**src/rtl/find_channel_rr.sv**
```systemverilog
// rtl/find_channel_rr.sv - assigns enabled logic channels to physical correlator slots, priority or round-robin
module find_channel_rr #(
    parameter int LOGIC_CH = 32,
    parameter int IDX_W    = 5,
    parameter int PHY_CH   = 4
) (
    input  logic                         clk,
    input  logic                         rst_b,
    input  logic                         latch_enable_channel,
    input  logic [LOGIC_CH-1:0]          te_channel_enable,
    input  logic                         start_find,
    input  logic                         rr_mode,
    output logic                         find_channel_done,
    output logic                         busy,
    output logic [LOGIC_CH-1:0]          channel_remain,
    output logic [PHY_CH-1:0]            physical_channel_en,
    output logic [PHY_CH*IDX_W-1:0]      logic_channel_index,
    output logic [PHY_CH*LOGIC_CH-1:0]   logic_channel_mask
);

    localparam int SLOT_W = $clog2(PHY_CH) + 1;
    localparam logic [SLOT_W-1:0] SLOT_MAX = SLOT_W'(PHY_CH);

    typedef enum logic [1:0] {S_IDLE, S_FIND, S_ASSIGN} state_t;

    state_t                       state_q;
    logic [SLOT_W-1:0]            slot_q;
    logic [IDX_W-1:0]             pos_q;
    logic [IDX_W-1:0]             rr_ptr_q;
    logic                         rr_mode_q;
    logic [LOGIC_CH-1:0]          remain_q;
    logic [PHY_CH-1:0]            en_q;
    logic [PHY_CH*IDX_W-1:0]      index_q;
    logic [PHY_CH*LOGIC_CH-1:0]   mask_q;

    logic                         lo_v;
    logic                         hi_v;
    logic [IDX_W-1:0]             lo_pos;
    logic [IDX_W-1:0]             hi_pos;
    logic [IDX_W-1:0]             cand_pos;
    logic                         take;

    // Downward scan so the last hit is the lowest set bit; hi_* restricts to positions >= rr_ptr.
    always_comb begin
        lo_v   = 1'b0;
        lo_pos = '0;
        hi_v   = 1'b0;
        hi_pos = '0;
        for (int i = LOGIC_CH - 1; i >= 0; i--) begin
            if (remain_q[i]) begin
                lo_v   = 1'b1;
                lo_pos = IDX_W'(i);
                if (IDX_W'(i) >= rr_ptr_q) begin
                    hi_v   = 1'b1;
                    hi_pos = IDX_W'(i);
                end
            end
        end
    end

    assign cand_pos          = (rr_mode_q && hi_v) ? hi_pos : lo_pos;
    assign take              = (state_q == S_FIND) && lo_v && (slot_q < SLOT_MAX);
    assign find_channel_done = (state_q == S_FIND) && !take;
    assign busy              = (state_q != S_IDLE);

    always_ff @(posedge clk or negedge rst_b) begin
        if (!rst_b) begin
            state_q   <= S_IDLE;
            slot_q    <= '0;
            pos_q     <= '0;
            rr_ptr_q  <= '0;
            rr_mode_q <= 1'b0;
            remain_q  <= '0;
            en_q      <= '0;
            index_q   <= '0;
            mask_q    <= '0;
        end else begin
            case (state_q)
                S_IDLE: begin
                    if (start_find) begin
                        en_q      <= '0;
                        index_q   <= '0;
                        mask_q    <= '0;
                        slot_q    <= '0;
                        rr_mode_q <= rr_mode;
                        state_q   <= S_FIND;
                    end
                end
                S_FIND: begin
                    if (take) begin
                        pos_q   <= cand_pos;
                        state_q <= S_ASSIGN;
                    end else begin
                        state_q <= S_IDLE;
                    end
                end
                S_ASSIGN: begin
                    for (int p = 0; p < PHY_CH; p++) begin
                        if (slot_q == SLOT_W'(p)) begin
                            en_q[p]                          <= 1'b1;
                            index_q[p*IDX_W +: IDX_W]        <= pos_q;
                            mask_q[p*LOGIC_CH +: LOGIC_CH]   <= LOGIC_CH'(1) << pos_q;
                        end
                    end
                    slot_q <= slot_q + SLOT_W'(1);
                    if (rr_mode_q) begin
                        rr_ptr_q <= pos_q + IDX_W'(1);
                    end
                    state_q <= S_FIND;
                end
                default: state_q <= S_IDLE;
            endcase

            // A fresh latch overrides the served-bit clear of the same cycle.
            if (latch_enable_channel) begin
                remain_q <= te_channel_enable;
            end else if (state_q == S_ASSIGN) begin
                remain_q[pos_q] <= 1'b0;
            end
        end
    end

    assign channel_remain      = remain_q;
    assign physical_channel_en = en_q;
    assign logic_channel_index = index_q;
    assign logic_channel_mask  = mask_q;

endmodule

```
**config.mk**
```make
export PLATFORM = ihp-sg13g2
export DESIGN_NAME = find_channel_rr
export DESIGN_NICKNAME = d
export VERILOG_FILES = /design/src/rtl/find_channel_rr.sv
export SDC_FILE = /design/constraint.sdc
export NUM_CORES = 1
export LEC_CHECK = 0
export ABC_AREA = 1
export BUFFER_PORTS_ARGS = -buffer_cell sg13g2_buf_2
export CAP_MARGIN = 20
export CORE_ASPECT_RATIO = 1.2
export CORE_MARGIN = 25
export CORE_UTILIZATION = 45
export DETAILED_ROUTE_END_ITERATION = 10
export PLACE_DENSITY = 0.67
export SLEW_MARGIN = 15
export SYNTH_ARGS = -nofsm -noshare
export SYNTH_HDL_FRONTEND = slang
export SYNTH_SLANG_ARGS = --single-unit
```
**constraint.sdc**
```tcl
create_clock -name clk -period 2.3 [get_ports clk]
set_input_delay 0.23 -clock clk [delete_from_list [all_inputs] [get_ports clk]]
set_output_delay 0.23 -clock clk [all_outputs]
set_load 0.01 [all_outputs]
```
==> impl_metrics.csv, run 1 <==
group,metric,value,unit
status,run_status,"finished, violations left",
status,violated_checks,"max-fanout violations",
setup_path,setup.worst_path.start_class,"register",
final_layout,final.fill_count,2002,
setup_path,path_class,"register to register",
synthesis,synth-seq-area-share,0.577,
synthesis,syn_area_per_cell,16.7,sq um
die,die_width,227,um
timing,setup_repair_after_global_routing_missed_its_margin,"no",
place,pre_cts_ws,0.204,ns
setup_path,critical_path.top_delay_family,"simple AND/OR/NAND/NOR gates",
synthesis,synth_fp_nets,1053,
drt,first_iter_violations,600,
synthesis,yosys_warnings,1,
flow_run,drv.max_cap_violation_count,0,
die,die_height,263,um
setup_path,ff2ff_path_depth,36,
min_path,hold-path-endpoint,"channel_remain[16]$_DFFE_PN0P_",
cts,ctsLongestPathBuffers,3,
drt,remaining_drc_errors,0,
min_path,worst_hold_path_type,"input pin to register",
cts,number_of_buffers_inserted_during_clock_tree_synthesis,49,
synthesis,syn_inst,1016,
final_layout,multi_input_comb_area,0.00594,sq mm
die,initial_core_util,0.462,
global_route,grt_overflow,0,
timing,setup-tns-final,0,ns
synthesis,synth.distinct_cells,27,
timing,fmaxAchievable,482,MHz
cts,cts_tree,"done",
place,placement.io_buffers,222,
drt,routedLengthmetal2,22.4,mm
synthesis,synth.area.top_cells,"sg13g2_dfrbpq_1, sg13g2_nor2_1, sg13g2_a21oi_1, sg13g2_inv_1, sg13g2_nand2_1",
cts,cts.htree.levels,5,
timing,worstMarginPinSlew,0.447,ns
timing,period_minus_slack,2.08,ns
die,placementRows,55,
power_and_ir_drop,net-switching-power,3970,uW
timing,final_max_tran_viols,0,
setup_path,max_stage_delay,0.25,ns
drt,first_pass_iters,6,
power_and_ir_drop,comb_power_share,0.275,
setup_path,critical_path.reg2reg.endpoint,"pos_q[0]$_DFFE_PN0P_",
drt,routed-via-count,8242,
min_path,worst_hold_startpoint,"te_channel_enable[16]",
drt,vias_per_cell,6.11,
power_and_ir_drop,ir_drop,0.00838,V
power_and_ir_drop,power_switching_share,0.278,
place,placed_cells_incl_taps,1286,
die,core_region_area,0.0367,sq mm
setup_path,reg2reg_slack,0.22,ns
final_layout,ff_latch_area,0.00980,sq mm
final_layout,inserted_diodes,0,
timing,final_hold_viol_count,0,
synthesis,synth_top_cell_by_area,"sg13g2_dfrbpq_1",
final_layout,drive_above_1_share,0.239,
place,dp_hpwl,35.8,mm
cts,numClockSinks,200,
min_path,min_path_cells,2,
timing,final.setup_skew,0.0121,ns
synthesis,yosys_register_bits,200,
timing,drv_fanout,1,
final_layout,final_nets,1380,
setup_path,worstPathBufferInverterCount,0,
setup_path,r2r-start,"rr_ptr_q[1]$_DFFE_PN0P_",
power_and_ir_drop,power_leakage,1.12,uW
power_and_ir_drop,share_seq_of_total_power,0.506,
timing,finalSetupViolations,0,
cts,postCtsSetupBuffers,0,
global_route,grt_pass1_wl,63.9,mm
setup_path,worst_ep_required_time,2.55,ns
global_route,track_usage,0.0964,
cts,clk_transition_reported_paths,0.03,ns
drt,drt.antenna.violating_nets,0,
timing,timing.slew.headroom,0.822,
setup_path,critPathCaptureType,"register",
power_and_ir_drop,clkPwrFrac,0.219,
drt,routed-wl-metal3,20.1,mm
drt,dr_wl_metal4,1.45,mm
power_and_ir_drop,total_power,14300,uW
setup_path,cp_max_fo,8,
setup_path,critical-path-slowest-cell,"sg13g2_dfrbpq_2",
power_and_ir_drop,power_report.internal_total,10300,uW
global_route,number_of_antenna_violations_at_the_first_check_in_global_routing,0,
setup_path,cp_data_arrival_time,2.33,ns
die,nWellTaps,0,
power_and_ir_drop,power.density,688,mW/mm^2
final_layout,area_growth_syn_to_layout,22.5,%
drt,aggregate_routed_wire_length,43.9,mm
final_layout,post_layout_nonfiller_instances,1349,
die,io_pins,223,
cts,cts-root-buf,"sg13g2_buf_8",
final_layout,final_cell_mix,"sg13g2_buf_2, sg13g2_dfrbpq_1, sg13g2_nor2_1",
synthesis,ys.flop_type,"sg13g2_dfrbpq_1",
place,place_congestion,0.555,
setup_path,critical-path-top-cell-by-count,"sg13g2_nand2_2",
timing,timing.final.ws_setup,0.224,ns
final_layout,mostFrequentLayoutCell,"sg13g2_buf_2",
drt,routed_wire_length_per_instance,32.6,um
die,die_area,0.0597,sq mm
synthesis,synthesized_area,0.0170,sq mm
global_route,via_count_of_the_first_global_routing_pass,8412,
synthesis,synth_largest_type_area_fraction,0.577,
cts,clock_latency,0.38,ns
timing,fin_crit_sh,0.903,
global_route,grt_max_degree,17,
registers in the layout, summed over array words and instances (netlist names):
| register | cells |
|---|---|
| slot_q | 3 |
| state_q | 2 |
| channel_remain | 32 |
| physical_channel_en | 4 |
| rr_mode_q | 1 |
| logic_channel_index | 20 |
| rr_ptr_q | 5 |
| pos_q | 5 |
| logic_channel_mask | 128 |
timing repair:
item,4_1_cts,5_1_grt
hold buffers,1,5
resized for setup,0,1
hold endpoints to repair,1,5
setup endpoints to repair,0,1
per-layer routing:
layer	GRT usage	part of all wire	vias up
Metal2	0.233	0.51	3861
Metal1	-	-	4151
Metal4	0.00175	0.033	0
Metal3	0.158	0.46	230
Metal5	0	0	-
synthesized netlist by cell type, types with 28 or more instances:
master	n
sg13g2_mux2_1	29
sg13g2_nor3_1	33
sg13g2_nand2_1	74
sg13g2_inv_1	109
sg13g2_a21o_1	28
sg13g2_nand2_2	36
sg13g2_a21oi_1	139
sg13g2_nor2_1	182
sg13g2_dfrbpq_1	200
sg13g2_buf_1	47
sg13g2_nand3_1	42
sg13g2_o21ai_1	33
worst max path at each step:
stage,startpoint,end,slack (ns),cells past startpoint
global route,rr_ptr_q[3]$_DFFE_PN0P_,pos_q[0]$_DFFE_PN0P_,0.05,33
floorplan,rr_ptr_q[4]$_DFFE_PN0P_,pos_q[0]$_DFFE_PN0P_,0.42,34
CTS,rr_ptr_q[1]$_DFFE_PN0P_,pos_q[0]$_DFFE_PN0P_,0.20,36
global placement,rr_ptr_q[1]$_DFFE_PN0P_,pos_q[0]$_DFFE_PN0P_,0.26,36
detailed placement,rr_ptr_q[1]$_DFFE_PN0P_,pos_q[0]$_DFFE_PN0P_,0.20,36
finish,rr_ptr_q[1]$_DFFE_PN0P_,pos_q[0]$_DFFE_PN0P_,0.22,36
area by class of cell:
type / instances / area share
inverter: 111 / 0.0296
clock buffer: 49 / 0.0724
clock inverter: 8 / 0.00210
multi-input combinational: 650 / 0.286
timing repair buffer: 331 / 0.139
sequential: 200 / 0.472
power groups by stage:
| stage | logic [uW] | clock network [uW] | registers (uW) |
|---|---|---|---|
| after floorplan | 2130 | 0 | 7310 |
| after global placement | 3870 | 0 | 7260 |
| after detailed placement | 3960 | 0 | 7260 |
| after CTS | 3970 | 3160 | 7240 |
| after global routing | 4380 | 3310 | 7350 |
| final | 3930 | 3140 | 7240 |
kinds of logic (layout without fill, tap and decap cells):
family	Yosys count	after routing	synth area share
simple gates	415	415	0.202
compound gates	205	205	0.117
flops	200	200	0.577
buf+inv	166	499	0.0726
mux	29	29	0.0310
xor+xnor	1	1	0.000855
through the flow:
step                      hold WS [ns]  utilization  cell area [sq um]
after CTS                      0.00562        0.564              20700
after global placement           0.280        0.521              19100
after floorplan                  0.264            -              17000
after detailed placement         0.281        0.521              19100
after global routing          0.000278        0.566              20800
final                           0.0462        0.566              20800
Note: power is estimated with default switching activity, not from simulation.
==> inputs of run 2 (changes only) <==
--- a/config.mk
+++ b/config.mk
@@ -10,9 +10,9 @@
 export CAP_MARGIN = 20
 export CORE_ASPECT_RATIO = 1.2
 export CORE_MARGIN = 25
-export CORE_UTILIZATION = 45
+export CORE_UTILIZATION = 40
 export DETAILED_ROUTE_END_ITERATION = 10
-export PLACE_DENSITY = 0.67
+export PLACE_DENSITY = 0.61
 export SLEW_MARGIN = 15
 export SYNTH_ARGS = -nofsm -noshare
 export SYNTH_HDL_FRONTEND = slang
==> run 2 against run 1 <==
Compared with the run above: the flow still finishes with violations (max-fanout violations); worst hold slack got worse by 0.019 ns; sequential share of layout area decreased by 0.42 points; register-to-register slack got worse by 0.03 ns; fmax decreased by 1.5%; sequential power about the same; global-route usage decreased by 0.65 points; largest cell class unchanged.
==> impl_metrics.csv, run 2 (synthesized netlist as in run 1, its figures left out) <==
group,metric,value,unit
status,run_status,"finished, violations left",
status,violated_checks,"max-fanout violations",
timing,drv_fanout,1,
timing,worstMarginPinSlew,0.425,ns
die,initial_core_util,0.406,
setup_path,critical-path-slowest-cell,"sg13g2_dfrbpq_1",
drt,drt.antenna.violating_nets,0,
power_and_ir_drop,comb_power_share,0.275,
drt,routed_wire_length_per_instance,33.5,um
final_layout,drive_above_1_share,0.236,
die,placementRows,59,
power_and_ir_drop,share_seq_of_total_power,0.505,
timing,final_hold_viol_count,0,
setup_path,critPathCaptureType,"register",
timing,fin_hold_ws,0.0276,ns
global_route,grt_pass1_wl,65.7,mm
timing,setup_repair_after_global_routing_missed_its_margin,"no",
drt,aggregate_routed_wire_length,45.4,mm
setup_path,critical-path-top-cell-by-count,"sg13g2_nand2_2",
power_and_ir_drop,power.density,683,mW/mm^2
cts,cts_tree,"done",
power_and_ir_drop,clkPwrFrac,0.220,
final_layout,largest_reg_flops,128,
global_route,number_of_antenna_violations_at_the_first_check_in_global_routing,0,
cts,clock_latency,0.37,ns
cts,cts.htree.levels,5,
setup_path,cp_max_fo,8,
drt,vias_per_cell,6.03,
power_and_ir_drop,power_report.internal_total,10300,uW
final_layout,postLayoutCoreUtil,0.502,
place,dp_hpwl,37.0,mm
final_layout,post_layout_nonfiller_instances,1358,
setup_path,critical_path.top_delay_family,"simple AND/OR/NAND/NOR gates",
drt,first_iter_violations,616,
min_path,worst_hold_path_type,"input pin to register",
die,die_height,276,um
cts,cts-root-buf,"sg13g2_buf_8",
cts,clk_transition_reported_paths,0.03,ns
place,placement.io_buffers,222,
timing,final.setup_skew,0.0105,ns
power_and_ir_drop,net-switching-power,3980,uW
setup_path,cp_data_arrival_time,2.36,ns
timing,timing.slew.headroom,0.831,
timing,final_max_tran_viols,0,
die,die_area,0.0656,sq mm
timing,fmaxAchievable,475,MHz
place,placed_cells_incl_taps,1283,
setup_path,max_stage_delay,0.28,ns
die,die_width,238,um
timing,finalSetupViolations,0,
setup_path,worst_ep_required_time,2.56,ns
final_layout,final_nets,1389,
power_and_ir_drop,ir_drop,0.00591,V
die,io_pins,223,
setup_path,setup.worst_path.start_class,"register",
cts,numClockSinks,200,
flow_run,drv.max_cap_violation_count,0,
timing,period_minus_slack,2.11,ns
drt,routed-via-count,8187,
cts,cts-resized-gates,0,
global_route,via_count_of_the_first_global_routing_pass,8390,
die,nWellTaps,0,
global_route,grt_overflow,0,
drt,remaining_drc_errors,0,
global_route,grt_max_degree,17,
setup_path,worstPathBufferInverterCount,0,
setup_path,path_class,"register to register",
final_layout,final_cell_mix,"sg13g2_buf_2, sg13g2_dfrbpq_1, sg13g2_nor2_1",
final_layout,mostFrequentLayoutCell,"sg13g2_buf_2",
timing,fin_crit_sh,0.916,
place,place_congestion,0.524,
cts,postCtsSetupBuffers,0,
global_route,track_usage,0.0899,
cts,number_of_buffers_inserted_during_clock_tree_synthesis,49,
drt,first_pass_iters,5,
die,core_region_area,0.0417,sq mm
final_layout,area_growth_syn_to_layout,23.5,%
power_and_ir_drop,power_leakage,1.43,uW
cts,ctsLongestPathBuffers,3,
power_and_ir_drop,power_switching_share,0.278,
final_layout,inserted_diodes,0,
timing,setup-tns-final,0,ns
## run 2: changes by cell type in the layout (fill, tap and decap cells not counted), sizes merged
cell / previous run / this run
dlygate4sd3: 6 / 18
buf: 374 / 371
## run 2: area by class of cell
class                           instances  area (sq um)
Clock inverter                          8          43.5
Inverter                              111           615
Fill cell                            2424         20800
Clock buffer                           49          1500
Sequential cell                       200          9800
Multi-Input combinational cell        650          5940
Timing Repair Buffer                  340          3060
## run 2: timing repair
action	4_1_cts	5_1_grt
endpoints found under the hold margin	0	18
setup endpoints to repair	0	0
hold buffers	0	18
## run 2: path summary, 6_finish.rpt
kind | from | end | slack, ns | depth (start not counted)
max reg2reg | rr_ptr_q[1]$_DFFE_PN0P_ | pos_q[0]$_DFFE_PN0P_ | 0.19 | 33
min in group asynchronous | rst_b | logic_channel_index[16]$_DFFE_PN0P_ | 0.27 | 2
min | te_channel_enable[1] | channel_remain[1]$_DFFE_PN0P_ | 0.03 | 3
max | rr_ptr_q[1]$_DFFE_PN0P_ | pos_q[0]$_DFFE_PN0P_ | 0.19 | 33
max in group asynchronous | rst_b | channel_remain[22]$_DFFE_PN0P_ | 1.43 | 4
min reg2reg | logic_channel_mask[65]$_DFFE_PN0P_ | logic_channel_mask[65]$_DFFE_PN0P_ | 0.29 | 2
## run 2: power by group through the flow
stage | logic, uW | registers (uW) | clock network [uW]
global placement | 3880 | 7280 | 0
CTS | 3980 | 7250 | 3170
global route | 4390 | 7350 | 3320
detailed placement | 3970 | 7260 | 0
finish | 3930 | 7240 | 3150
floorplan | 2130 | 7310 | 0
## run 2: through the flow
step | area (sq um) | worst slack [ns] | total power [uW]
floorplan | 17000 | 0.420 | 9440
global placement | 19100 | 0.259 | 11200
detailed placement | 19100 | 0.210 | 11200
CTS | 20700 | 0.206 | 14400
global route | 21000 | 0.0225 | 15100
finish | 21000 | 0.194 | 14300
## run 2: tightest hold or removal path, stage by stage
cell	delay [ns]
sg13g2_buf_2	0.06
sg13g2_nand2_1	0.04
sg13g2_o21ai_1	0.04
## run 2: metal layers
| metal | wire [um] | up-vias | global-route usage |
|---|---|---|---|
| Metal1 | - | 4169 | - |
| Metal2 | 23500 | 3857 | 0.217 |
| Metal3 | 20700 | 161 | 0.147 |
| Metal4 | 1280 | 0 | 0.00301 |
| Metal5 | 0 | - | 0 |
